[config.mk]
export PLATFORM = asap7
export DESIGN_NAME = fetch_aligner
export DESIGN_NICKNAME = d
export VERILOG_FILES = /design/src/rtl/fetch_aligner_pkg.sv /design/src/rtl/fetch_aligner.sv
export SDC_FILE = /design/constraint.sdc
export NUM_CORES = 1
export LEC_CHECK = 0
export BUFFER_PORTS_ARGS = -buffer_cell BUFx2_ASAP7_75t_R
export CORE_UTILIZATION = 30
export CORNER = WC
export CTS_CLUSTER_DIAMETER = 40
export DETAILED_ROUTE_END_ITERATION = 10
export PLACE_DENSITY = 0.48
export SLEW_MARGIN = 30
export SYNTH_ARGS = -nofsm -noshare
export SYNTH_HDL_FRONTEND = slang
export SYNTH_SLANG_ARGS = --single-unit
[constraint.sdc]
# times in ps, capacitances in fF
create_clock -name clk -period 570 [get_ports clk]
set_input_delay 0 -clock clk [delete_from_list [all_inputs] [get_ports clk]]
set_output_delay 0 -clock clk [all_outputs]
set_load 1 [all_outputs]
[src/rtl/fetch_aligner_pkg.sv]
// Shared definitions for the fetch aligner: state encoding and the
// instruction-length decode used to split RV32IC halves.
package fetch_aligner_pkg;

  typedef enum logic [1:0] {
    ST_IDLE = 2'd0,
    ST_LO   = 2'd1,
    ST_HI   = 2'd2,
    ST_JOIN = 2'd3
  } state_e;

  // Low two bits of a 32-bit instruction parcel; anything else is 16-bit.
  localparam logic [1:0] INS_LEN32 = 2'b11;

  // True when the halfword starts a compressed (16-bit) instruction.
  function automatic logic is_comp(input logic [15:0] half);
    return half[1:0] != INS_LEN32;
  endfunction

endpackage

[src/rtl/fetch_aligner.sv]
// Realigns the word-aligned fetch stream into whole RV32IC instructions,
// one per handshake, including 32-bit instructions straddling two words.
module fetch_aligner
  import fetch_aligner_pkg::*;
#(
  parameter logic [31:0] RESET_PC = 32'h0000_0000
) (
  input  logic        clk,
  input  logic        rst,
  input  logic        flush,
  input  logic [31:0] flush_pc,
  input  logic        fetch_valid,
  output logic        fetch_ready,
  input  logic [31:0] fetch_data,
  input  logic [31:0] fetch_addr,
  output logic        ins_valid,
  input  logic        ins_ready,
  output logic [31:0] ins,
  output logic [31:0] ins_pc,
  output logic        ins_is_comp
);

  state_e      state_q, state_d;
  logic [31:0] wbuf_q, wbuf_d;          // current fetch word
  logic [31:0] buf_pc_q, buf_pc_d;      // word address of wbuf_q
  logic [15:0] save_q, save_d;          // low parcel of a straddling instruction
  logic [31:0] exp_addr_q, exp_addr_d;  // next word address we will accept
  logic        start_hi_q, start_hi_d;  // redirect landed on the high half

  logic comp_lo, comp_hi;
  logic fetch_fire, ins_fire, word_ok;

  // Only bits [31:1] of the redirect target are meaningful.
  logic unused_flush_bit0;
  assign unused_flush_bit0 = flush_pc[0];

  assign comp_lo = is_comp(wbuf_q[15:0]);
  assign comp_hi = is_comp(wbuf_q[31:16]);

  // Output decode from registered state; ready may bypass on a retiring fire.
  always_comb begin
    // NOTE: every output gets a default first so no path leaves it unassigned,
    // which would otherwise infer a latch.
    ins_valid   = 1'b0;
    fetch_ready = 1'b0;
    ins         = '0;
    ins_pc      = '0;
    ins_is_comp = 1'b0;
    unique case (state_q)
      ST_IDLE: fetch_ready = 1'b1;
      ST_LO: begin
        ins_valid = 1'b1;
        ins_pc    = buf_pc_q;
        if (comp_lo) begin
          ins         = {16'h0, wbuf_q[15:0]};
          ins_is_comp = 1'b1;
        end else begin
          ins         = wbuf_q;
          fetch_ready = ins_ready;  // last instruction of the word retires
        end
      end
      ST_HI: begin
        if (comp_hi) begin
          ins_valid   = 1'b1;
          ins         = {16'h0, wbuf_q[31:16]};
          ins_pc      = buf_pc_q + 32'd2;
          ins_is_comp = 1'b1;
          fetch_ready = ins_ready;
        end else begin
          fetch_ready = 1'b1;       // need the next word to finish the straddle
        end
      end
      ST_JOIN: begin
        ins_valid = 1'b1;
        ins       = {wbuf_q[15:0], save_q};
        ins_pc    = buf_pc_q - 32'd2;
      end
      default: ;
    endcase
  end

  assign fetch_fire = fetch_valid & fetch_ready;
  assign ins_fire   = ins_valid & ins_ready;
  assign word_ok    = fetch_fire & (fetch_addr == exp_addr_q);

  // Next-state and register-update logic; flush overrides everything.
  always_comb begin
    state_d    = state_q;
    wbuf_d     = wbuf_q;
    buf_pc_d   = buf_pc_q;
    save_d     = save_q;
    exp_addr_d = exp_addr_q;
    start_hi_d = start_hi_q;

    if (word_ok) begin
      wbuf_d     = fetch_data;
      buf_pc_d   = fetch_addr;
      exp_addr_d = exp_addr_q + 32'd4;
    end

    unique case (state_q)
      ST_IDLE: begin
        if (word_ok) begin
          state_d    = start_hi_q ? ST_HI : ST_LO;
          start_hi_d = 1'b0;
        end
      end
      ST_LO: begin
        if (ins_fire) begin
          if (comp_lo) state_d = ST_HI;
          else         state_d = word_ok ? ST_LO : ST_IDLE;
        end
      end
      ST_HI: begin
        if (comp_hi) begin
          if (ins_fire) state_d = word_ok ? ST_LO : ST_IDLE;
        end else if (word_ok) begin
          save_d  = wbuf_q[31:16];
          state_d = ST_JOIN;
        end
      end
      ST_JOIN: begin
        if (ins_fire) state_d = ST_HI;
      end
      default: state_d = ST_IDLE;
    endcase

    if (flush) begin
      state_d    = ST_IDLE;
      wbuf_d     = wbuf_q;
      buf_pc_d   = buf_pc_q;
      save_d     = save_q;
      exp_addr_d = {flush_pc[31:2], 2'b00};
      start_hi_d = flush_pc[1];
    end
  end

  // State registers with synchronous reset.
  always_ff @(posedge clk) begin
    // NOTE: non-blocking assignments so every flop samples pre-edge values.
    if (rst) begin
      state_q    <= ST_IDLE;
      wbuf_q     <= '0;
      buf_pc_q   <= '0;
      save_q     <= '0;
      exp_addr_q <= RESET_PC;
      start_hi_q <= 1'b0;
    end else begin
      state_q    <= state_d;
      wbuf_q     <= wbuf_d;
      buf_pc_q   <= buf_pc_d;
      save_q     <= save_d;
      exp_addr_q <= exp_addr_d;
      start_hi_q <= start_hi_d;
    end
  end

endmodule

==> summary.txt, run 1 <==
Timing
  – Max_slew headroom: between 40% and 50%
  – Final Hold Fails: 0
  – F_max: ~1700 MHz
  – Worst Skew: 7.320 ps
  – Final setup violating endpoints: 8
  – Fin crit share: 102.9%
  – RSZ-0062 raised after global routing: true
  – Min Tclk post-route: 586.5 ps
  – Worst Slack Setup Final: -16.54 ps
  – Final Max Slew Viols: 0
  – Worst Tran Pin Value: roughly 170 ps

Finish
  – Antenna cells: 0
  – Seq. cell area: 32.98 um2
  – Fillers: between 2000 and 2500
  – Area growth from synthesis to layout: 35.83%
  – Multi-input logic area: 80.95 um2
  – Nets: 1617
  – Share of cells above drive strength 1: 60.37%
  – Final core occ: 41.08%

Synth
  – Syn_area_per_cell: roughly 0.12 um2
  – Ranking of synthesized cells by area: DFFHQNx1 26%, BUFx2 8.1%, OA211x2 6.7%
  – Compound-Gate Fraction of Synth Area: 27.16%
  – Simple-gate area share of the yosys netlist: 27.23%
  – Seq/Total Area, Yosys: 25.74%
  – Main synth FF type: DFFHQNx1
  – Synth Register Bits: 113
  – Synth Cell Area: 128.0 um2
  – Yosys warns: 1
  – Largest family of logic cells by synthesized area: simple AND/OR/NAND/NOR gates
  – Net count after synthesis: between 1000 and 1500
  – Xor and xnor fraction of the mapped netlist area: 7.687%
  – Asr flop ratio synth: 0%
  – Post-synth cell types: 45
  – Post-synth top area share: 25.74%
  – Adder-cell share of the synthesized area: 0%
  – Cell taking the most area after synthesis: DFFHQNx1
  – Syn Inst Count: ~1100

Place
  – Placer Congestion: 0.5938
  – Port bufs: around 170
  – Dpl hpwl: 2.859 mm
  – Pre-CTS setup slack: 19.05 ps

Pwr
  – Peak supply drop: 1.779 mV
  – Pwr dens: 3023 nW/um2
  – Static leakage: 2508 nW
  – Total power: 0.5256 mW

Critical path
  – Arr. time, crit path: 587 ps
  – Startpoint types: flop
  – Crit path kind: flop to output pin
  – Worst setup EP type: output pin
  – CP max FO: 6
  – Required time worst endpoint: between 500 and 600 ps

Clock tree
  – Root Buffer: BUFx4
  – H-tree depth: 4
  – Deepest clock path buffer count: 2
  – Cts bufs inserted: 17
  – Clk slew on worst S/H paths: 21 ps
  – CTS sink cnt: 113
  – Clock latency on the worst-skew pair: about 120 ps
  – CTS tree: built

Floorplanning
  – Core area: 423.3 um2
  – Die height: 22.66 um
  – Starting Density: 30.25%
  – Row Count: 76
  – Full die area: 513.4 um2
  – Die width: 22.66 um
  – Total I/O pin count: 168

Route
  – Final ANT Viol Nets: 0
  – 1st-iter DRT viols: around 200
  – Drt via density: 7.145
  – Vias: 12010
  – Routed wire length: 4.047 mm
  – Wire per inst: between 2 and 2.5 um
  – DRC violations left: 0
  – First drt pass iteration count: 4

Global routing
  – Gr usage total: roughly 9%
  – Routing usage on M3: between 10% and 20%
  – M4 GRT Util: 1.835%
  – Gr busiest metal: M2
  – Pin count of the biggest net entering global routing: 52
  – GRT M2 Usage: 22.29%
  – GRT overflow: 0
  – Global-route wire length before repair: 5.912 mm
  – Vias in the first global route: 10920

Status
  – Status: finished with violations
  – Failing checks: setup timing

Flow run
  – Max-Cap Viols: 0

Worst hold path
  – Hold WC Path Type: input pin to flop
critical path, stage by stage (launching register included):
cell and delay (ps):
DFFHQNx1 102, OR3x1 54, OR4x2 88, OR3x2 71, OR4x1 61, AOI21x1 18, AO221x1 38, BUFx3 29
metal layers:
metal  vias to the layer above  routed length (um)  part of all wire [%]
M1                        4649                   -                     -
M3                         618                1928                    48
M7                           -                   3                 0.074
M2                        6613                1695                    42
M4                         126                 283                   7.0
M5                           2                 136                   3.4
M6                           2                   0                     0
worst paths after layout:
kind | from | end | slack (ps) | cells past startpoint
setup / recovery | buf_pc_q[12]$_SDFFE_PP0P_ | ins_pc[31] | -17 | 7
hold / removal | fetch_data[29] | wbuf_q[29]$_SDFFE_PP0P_ | 6 | 5
setup reg to reg | exp_addr_q[21]$_SDFFE_PP0P_ | wbuf_q[13]$_SDFFE_PP0P_ | 2 | 8
hold reg to reg | save_q[1]$_SDFFE_PP0P_ | save_q[1]$_SDFFE_PP0P_ | 79 | 1
synth_stat cells, drive strengths merged (3+ instances only):
master	count
BUF	163
DFFHQN	113
OA211	74
NAND2	66
INV	59
OR3	56
OR2	48
AO21	47
AND3	46
OAI22	40
NOR2	37
XNOR2	35
AND2	33
OR4	29
OA21	26
XOR2	26
AO32	25
AND4	23
AOI21	17
AOI211	16
OAI21	15
AND5	12
AO221	10
OR5	9
NAND3	6
NOR3	4
OA31	4
AO22	3
OA22	3
flip-flops by register name, summed over array words and instances, names as in the netlist:
name	flops
start_hi_q	1
save_q	16
buf_pc_q	32
exp_addr_q	30
state_q	2
wbuf_q	32
metrics by stage:
step / instances / instance area (um2) / setup TNS [ps] / hold slack (ps)
floorplan: 1050 / 128.0 / 0 / 7.845
finish: 1681 / 173.9 / -58.83 / 6.324
CTS: 1606 / 167.1 / -122.8 / -26.53
detailed placement: 1277 / 137.7 / 0 / 37.14
global route: 1681 / 173.9 / -390.1 / 0.2183
global placement: 1274 / 137.2 / 0 / 37.19
final cells by class:
class | instances | share of cell area [%]
multi-input cells | 715 | 46.55
repair buffers | 610 | 26.95
flip-flops and latches | 113 | 18.97
clock buffers | 29 | 3.312
well taps | 152 | 2.549
inverters | 59 | 1.534
clock inverters | 3 | 0.1425
cell families after synthesis:
group	Yosys count
AND/OR/NAND/NOR	369
AO/OA/AOI/OAI	285
buffers and inverters	222
flip-flops	113
XOR/XNOR	61
layout by cell type, fill, tap and decap left out, types with 5 or more instances in the layout:
cell and n:
DFFHQNx1 112, OAI22x1 40, AOI21x1 17, OR3x1 52
XOR2x2 26, XNOR2x2 31, AND4x1 19, BUFx10 23
OA21x2 26, OAI21x1 15, OR4x2 8, OR4x1 21
OR2x4 5, BUFx2 566, NAND2x1 65, AO32x1 25
AND2x2 31, NAND3x1 5, AND5x1 8, OA211x2 74
AO221x1 10, BUFx6f 18, AND3x1 42, OR5x1 6
OR2x2 43, INVx1 56, NOR2x1 36, BUFx3 23
AO21x1 47, AOI211x1 16
where the power goes:
part           switching (mW)  total (mW)  internal (mW)
combinational          0.0331      0.0864         0.0512
clock                  0.0826       0.248          0.165
sequential            0.00271       0.192          0.189
timing repair:
| item | CTS | global route |
|---|---|---|
| gates cloned | 1 | 1 |
| gates resized for setup | 40 | 34 |
| pin swaps | 23 | 16 |
| setup endpoints to repair | 56 | 63 |
| hold buffers | 269 | 67 |
| setup buffers | 27 | 6 |
| endpoints found under the hold margin | 94 | 55 |
(Power assumes the default switching activity.)
==> inputs of run 2 (changes only) <==
--- a/config.mk
+++ b/config.mk
@@ -6,11 +6,13 @@
 export NUM_CORES = 1
 export LEC_CHECK = 0
 export BUFFER_PORTS_ARGS = -buffer_cell BUFx2_ASAP7_75t_R
+export CORE_MARGIN = 0.5
 export CORE_UTILIZATION = 30
 export CORNER = WC
-export CTS_CLUSTER_DIAMETER = 40
+export CTS_CLUSTER_DIAMETER = 50
 export DETAILED_ROUTE_END_ITERATION = 10
 export PLACE_DENSITY = 0.48
+export RECOVER_POWER = 50
 export SLEW_MARGIN = 30
 export SYNTH_ARGS = -nofsm -noshare
 export SYNTH_HDL_FRONTEND = slang
==> run 2 against run 1 <==
  * The flow still finishes with violations (setup timing)
  * Clock-buffer cell count decreased by 1
  * Die area decreased by 8.6%
  * Routed wire length decreased by 1.9%
  * Non-clock buffer count decreased by 2
  * Worst hold slack improved by 2.5 ps
  * Global-route usage increased by 0.56 points
  * Critical path type unchanged
  * Largest power group unchanged
==> summary.txt, run 2 (synthesis results as in run 1) <==
Timing
  – Final Hold Fails: 0 (unchanged)
  – Worst Tran Pin Value: 202.7 ps (+28.53 ps)
  – Min Tclk post-route: 586.7 ps (+0.2051 ps)
  – F_max: 1704 MHz (about the same)
  – Fin crit share: 102.9% (about the same)
  – Final Max Slew Viols: 0 (unchanged)
  – Final setup violating endpoints: 56 (+48)
  – Worst Skew: 7.515 ps (+0.1951 ps)
  – Worst Slack Setup Final: -16.75 ps (-0.2051 ps)
  – RSZ-0062 raised after global routing: true
  – Max_slew headroom: 36.67% (-8.9 points)

Critical path
  – Arr. time, crit path: 587 ps (about the same)
  – Reg2Reg Depth: 9 (+1)
  – R2R Path End: exp_addr_q[2]$_SDFFE_PP0P_
  – R2r setup slk: -12 ps (-14 ps)
  – CP max FO: 7 (+1)
  – Crit path kind: flop to output pin
  – Worst reg2reg path startpoint: exp_addr_q[17]$_SDFFE_PP0P_
  – Worst Setup EP: ins_pc[18]
  – Worst setup EP type: output pin
  – Startpoint types: flop
  – Worst Setup SP: buf_pc_q[9]$_SDFFE_PP0P_
  – Required time worst endpoint: 570 ps (about the same)

Finish
  – Most common cell after layout, fill and taps aside: BUFx2
  – Final core occ: 40.84% (-0.24 points)
  – Nets: 1616 (-0.062%)
  – Commonest cells after routing, fill and taps aside: 568 x BUFx2, 112 x DFFHQNx1, 74 x OA211x2
  – Share of cells above drive strength 1: 59.62% (-0.75 points)
  – Fillers: 2258 (+3.3%)
  – Antenna cells: 0 (unchanged)
  – Seq. cell area: 32.98 um2 (unchanged)
  – Multi-input logic area: 80.26 um2 (-0.85%)
  – Area growth from synthesis to layout: 34.67%
  – Regs by FF count: buf_pc_q: 32 flops, wbuf_q: 32 flops, exp_addr_q: 30 flops

Floorplanning
  – Starting Density: 30.33% (+0.079 points)
  – Full die area: 469.1 um2 (-8.6%)
  – Total I/O pin count: 168 (unchanged)
  – Die height: 21.66 um (-4.4%)
  – Die width: 21.66 um (-4.4%)
  – Core area: 422.2 um2 (-0.26%)
  – Row Count: 76 (unchanged)

Route
  – Vias: 11980 (-0.25%)
  – 1st-iter DRT viols: 167 (-16%)
  – Final ANT Viol Nets: 0 (unchanged)
  – Wire per inst: 2.363 um (-1.8%)
  – Drt via density: 7.131 (-0.19%)
  – Routed wire length: 3.970 mm (-1.9%)
  – First drt pass iteration count: 3 (-1)
  – DRC violations left: 0 (unchanged)

Pwr
  – Peak supply drop: 1.445 mV (-19%)
  – Total power: 0.5191 mW (-1.3%)
  – Pwr dens: 3011 nW/um2 (-0.40%)
  – Static leakage: 2486 nW (-0.88%)

Clock tree
  – CTS sink cnt: 113 (unchanged)
  – CTS tree: built
  – Cts bufs inserted: 17 (unchanged)
  – Clk slew on worst S/H paths: 21 ps (about the same)
  – Clock latency on the worst-skew pair: 127 ps (+2 ps)
  – H-tree depth: 4 (unchanged)
  – Root Buffer: BUFx4
  – Deepest clock path buffer count: 2 (unchanged)

Status
  – Status: finished with violations
  – Failing checks: setup timing

Place
  – Dpl hpwl: 2.747 mm (-3.9%)
  – Port bufs: 166 (unchanged)
  – Placer Congestion: 0.5457 (-8.1%)

Flow run
  – Max-Cap Viols: 0 (unchanged)

Global routing
  – Vias in the first global route: 10640 (-2.6%)
  – Global-route wire length before repair: 5.656 mm (-4.3%)
  – Pin count of the biggest net entering global routing: 60 (+15%)
  – Gr usage total: 9.800% (+0.56 points)
  – GRT overflow: 0 (unchanged)

Worst hold path
  – Hold WC Path Type: input pin to flop
[run 2: cell types whose count changed in the layout (fill, tap and decap cells not counted), sizes merged]
cell,before,now
INV,62,64
BUF,639,636
[run 2: per-stage QoR]
stage               setup slack [ps]  std cells  hold slack (ps)  instance area, um2  TNS, ps
finish                        -16.75       1680            8.792               172.4   -291.8
global route                  -37.96       1680           0.4906               172.4    -1694
CTS                           -20.80       1582           -29.52               164.5   -111.2
detailed placement             21.46       1268            38.14               136.8        0
global placement               22.13       1266            36.81               136.5        0
floorplan                      19.09       1050            7.845               128.0        0
[run 2: layout make-up]
cell class	count	area share, %
Clock buffer	28	3.247
Inverter	59	1.556
Timing Repair Buffer	608	26.75
Clock inverter	4	0.1691
Multi-Input combinational cell	715	46.55
Tap cell	152	2.571
Timing Repair inverter	1	0.02537
Sequential cell	113	19.13
[run 2: report_power, final]
group	internal [mW]	switching [mW]
combinational	0.0499	0.0319
sequential	0.189	0.00368
clock	0.161	0.0818
total	0.399	0.117
[run 2: layer usage]
metal / global-route usage, % / vias to the layer above / routed length (um)
M1: - / 4648 / -
M6: 0 / 0 / 0
M3: 19.85 / 581 / 1996
M4: 1.757 / 132 / 235
M5: 2.376 / 0 / 101
M2: 23.50 / 6619 / 1637
M7: 0 / - / 0
[run 2: critical path, cell delays in order, from the launching register on]
cell	delay, ps
DFFHQNx1	98
OR3x1	58
OR4x2	87
OR2x2	52
NOR2x1	33
XNOR2x2	59
AO22x1	39
BUFx2	32
[run 2: worst min-delay path by stage]
stage | from | to | slack (ps) | depth (start not counted)
after floorplan | flush_pc[20] | exp_addr_q[20]$_SDFFE_PP0P_ | 8 | 2
after global placement | flush_pc[6] | exp_addr_q[6]$_SDFFE_PP0P_ | 37 | 2
after detailed placement | flush_pc[10] | exp_addr_q[10]$_SDFFE_PP0P_ | 38 | 2
after CTS | fetch_data[9] | wbuf_q[9]$_SDFFE_PP0P_ | -30 | 4
after global routing | flush_pc[17] | exp_addr_q[17]$_SDFFE_PP0P_ | 0.5 | 6
final | flush_pc[20] | exp_addr_q[20]$_SDFFE_PP0P_ | 9 | 7
[run 2: repair_timing]
action,4_1_cts,5_1_grt
gates resized for setup,33,40
setup buffers,18,16
endpoints found under the setup margin,42,75
pin swaps,22,28
cloned,0,4
endpoints found under the hold margin,100,49
hold buffers,264,78
==> inputs of run 3 (changes only) <==
--- a/config.mk
+++ b/config.mk
@@ -6,12 +6,14 @@
 export NUM_CORES = 1
 export LEC_CHECK = 0
 export BUFFER_PORTS_ARGS = -buffer_cell BUFx2_ASAP7_75t_R
+export CELL_PAD_IN_SITES_DETAIL_PLACEMENT = 2
+export CELL_PAD_IN_SITES_GLOBAL_PLACEMENT = 2
 export CORE_MARGIN = 0.5
 export CORE_UTILIZATION = 30
 export CORNER = WC
 export CTS_CLUSTER_DIAMETER = 50
 export DETAILED_ROUTE_END_ITERATION = 10
-export PLACE_DENSITY = 0.48
+export PLACE_DENSITY = 0.7
 export RECOVER_POWER = 50
 export SLEW_MARGIN = 30
 export SYNTH_ARGS = -nofsm -noshare
==> run 3 against run 2 <==
  * Clock skew decreased by 0.51 ps
  * Register-to-register slack got worse by 2 ps
  * Clock-buffer cell count down 4
  * Worst hold slack got worse by 4.7 ps
  * Cell count rose by 2.4%
  * Largest power group unchanged
  * Die area stayed put
  * First-iteration DRC count rose by 43%
  * Critical path type unchanged
  * The flow still finishes with violations (setup timing)
  * Fmax shrank 1.8%
  * Non-clock buffer count grew 42
  * Core utilization is 0.84 points higher
  * Sequential cell count is the same
==> summary.txt, run 3 (synthesis results as in run 1) <==
Status
  – Status: finished with violations
  – Failing checks: setup timing

Finish
  – Most common cell after layout, fill and taps aside: BUFx2
  – Antenna cells: 0 (unchanged)
  – Seq. cell area: 32.98 um2 (unchanged)
  – Area growth from synthesis to layout: 37.42%
  – Regs by FF count: buf_pc_q: 32 flops, wbuf_q: 32 flops, exp_addr_q: 30 flops
  – Nets: 1657 (+2.5%)
  – Final std cells w/o fill: 1720 (+2.4%)
  – Share of cells above drive strength 1: 61.16% (+1.5 points)
  – Final core occ: 41.67% (+0.84 points)
  – Fillers: 2786 (+23%)
  – Multi-input logic area: 80.96 um2 (+0.87%)
  – Commonest cells after routing, fill and taps aside: 585 x BUFx2, 112 x DFFHQNx1, 74 x OA211x2

Route
  – Drt via density: 7.267 (+1.9%)
  – DRC violations left: 0 (unchanged)
  – Wire per inst: 2.691 um (+14%)
  – First drt pass iteration count: 6 (+3)
  – Vias: 12500 (+4.3%)
  – 1st-iter DRT viols: 238 (+43%)
  – Routed wire length: 4.628 mm (+17%)
  – Final ANT Viol Nets: 0 (unchanged)

Clock tree
  – H-tree depth: 4 (unchanged)
  – Root Buffer: BUFx4
  – Cts bufs inserted: 17 (unchanged)
  – CTS tree: built
  – CTS sink cnt: 113 (unchanged)
  – Clock latency on the worst-skew pair: 126 ps (about the same)
  – Clk slew on worst S/H paths: 21 ps (about the same)
  – Deepest clock path buffer count: 2 (unchanged)

Worst hold path
  – Hold WC Path Type: input pin to flop
  – Cells on Worst Hold Path: 4 (-3)

Pwr
  – Total power: 0.4922 mW (-5.2%)
  – Switching Share: 24.43% (+1.8 points)
  – Combinational share of power: 17.8% (+1.6 points)
  – Peak supply drop: 1.408 mV (-2.5%)
  – Internal: 0.3694 mW (-7.5%)
  – Static leakage: 2579 nW (+3.7%)
  – P_sw: 0.1202 mW (+2.4%)
  – Pwr dens: 2798 nW/um2 (-7.1%)
  – Clk pwr share: 43.3% (-3.4 points)
  – Flop pwr share: 39.0% (+1.9 points)

Critical path
  – Required time worst endpoint: 570 ps (about the same)
  – Worst reg2reg path startpoint: exp_addr_q[5]$_SDFFE_PP0P_
  – Reg2Reg Depth: 9 (unchanged)
  – R2r setup slk: -14 ps (-2 ps)
  – Worst stage delay on the critical path: 97 ps (about the same)
  – Arr. time, crit path: 597 ps (+11 ps)
  – Worst Setup EP: ins_pc[27]
  – Worst path cell trace: OR3x1 > OR4x2 > OR3x1 > NAND2x1 > BUFx3 > NAND2x1 > OA21x2 > BUFx3
  – Crit path kind: flop to output pin
  – Worst Setup SP: buf_pc_q[3]$_SDFFE_PP0P_
  – CP max FO: 6 (-1)
  – R2R Path End: buf_pc_q[26]$_SDFFE_PP0P_
  – Crit path max-delay cell type: DFFHQNx1
  – Startpoint types: flop
  – Worst setup EP type: output pin

Timing
  – Fin crit share: 104.8% (+1.9 points)
  – Min Tclk post-route: 597.4 ps (+10.64 ps)
  – Max_slew headroom: 39.97% (+3.3 points)
  – Final setup violating endpoints: 48 (-14%)
  – RSZ-0062 raised after global routing: true
  – F_max: 1674 MHz (-1.8%)
  – Worst hold slack: 4.075 ps (-4.717 ps)
  – Final Max Slew Viols: 0 (unchanged)
  – Worst Skew: 7.000 ps (-0.5150 ps)
  – Worst Slack Setup Final: -27.39 ps (-10.64 ps)
  – Final Hold Fails: 0 (unchanged)
  – Worst Tran Pin Value: 192.1 ps (-10.58 ps)

Floorplanning
  – Row Count: 76 (unchanged)
  – Full die area: 469.1 um2 (unchanged)
  – Core area: 422.2 um2 (unchanged)
  – Die height: 21.66 um (unchanged)
  – Die width: 21.66 um (unchanged)
  – Total I/O pin count: 168 (unchanged)
  – Starting Density: 30.33% (unchanged)

Place
  – Placer Congestion: 0.5402 (-1.0%)
  – Placed Cells: 1275 (+0.55%)
  – Dpl hpwl: 2.964 mm (+7.9%)
  – Port bufs: 166 (unchanged)

Global routing
  – Global-route wire length before repair: 6.258 mm (+11%)
  – Vias in the first global route: 11520 (+8.3%)
  – Gr usage total: 10.83% (+1.0 points)
  – GRT overflow: 0 (unchanged)
  – Pin count of the biggest net entering global routing: 55 (-8.3%)

Flow run
  – Max-Cap Viols: 0 (unchanged)
## run 3: changes by cell type in the layout (fill, tap and decap cells not counted), sizes merged
cell and change:
BUF +38, INV +2
## run 3: what timing repair did
item,in CTS,in global routing
cloned,0,5
pin swaps,22,32
endpoints found under the setup margin,55,106
setup buffers,22,45
resized for setup,42,61
hold endpoints to repair,95,61
hold buffers,267,73
## run 3: how the worst min path moves through the flow
| stage | startpoint | end | slack, ps |
|---|---|---|---|
| 5_1_grt | fetch_data[29] | wbuf_q[29]$_SDFFE_PP0P_ | -0.2 |
| 3_3_place_gp | flush_pc[6] | exp_addr_q[6]$_SDFFE_PP0P_ | 37 |
| 3_5_place_dp | flush_pc[10] | exp_addr_q[10]$_SDFFE_PP0P_ | 38 |
| 6_report | flush | exp_addr_q[3]$_SDFFE_PP0P_ | 4 |
| 2_1_floorplan | flush_pc[20] | exp_addr_q[20]$_SDFFE_PP0P_ | 8 |
| 4_1_cts | fetch_data[6] | wbuf_q[6]$_SDFFE_PP0P_ | -31 |
## run 3: area by class of cell
class / instances / area share [%]
clock inverters: 7 / 0.3066
inverters: 59 / 1.517
well taps: 152 / 2.519
repair buffers: 650 / 28.34
clock buffers: 24 / 2.552
multi-input cells: 715 / 46.02
flip-flops and latches: 113 / 18.75
## run 3: power groups by stage
stage	Combinational, mW	Sequential (mW)	Clock, mW
after global routing	0.0913	0.192	0.222
final	0.0874	0.192	0.213
after CTS	0.0776	0.192	0.215
after global placement	0.0557	0.198	0
after floorplan	0.0363	0.199	0
after detailed placement	0.0562	0.198	0
## run 3: layer usage
metal | track usage [%] | up-vias | routed length (um)
M1 | - | 4726 | -
M2 | 24.59 | 7034 | 1773
M3 | 22.93 | 597 | 2437
M4 | 2.160 | 143 | 289
M5 | 2.611 | 0 | 128
M6 | 0 | 0 | 0
M7 | 0 | - | 0
## run 3: worst max-delay path: cells and delay by family, from the launching register on
kind	cells	cell delay, ps
AO/OA/AOI/OAI	1	38
flip-flops	1	97
AND/OR/NAND/NOR	5	271
buffers and inverters	2	62
## run 3: stage by stage
stage | cell area (um2) | TNS [ps] | setup WS (ps)
finish | 175.9 | -445.0 | -27.39
global route | 175.9 | -1838 | -52.18
CTS | 164.6 | -336.6 | -36.42
detailed placement | 137.2 | 0 | 23.20
global placement | 137.0 | 0 | 27.87
floorplan | 128.0 | 0 | 19.09
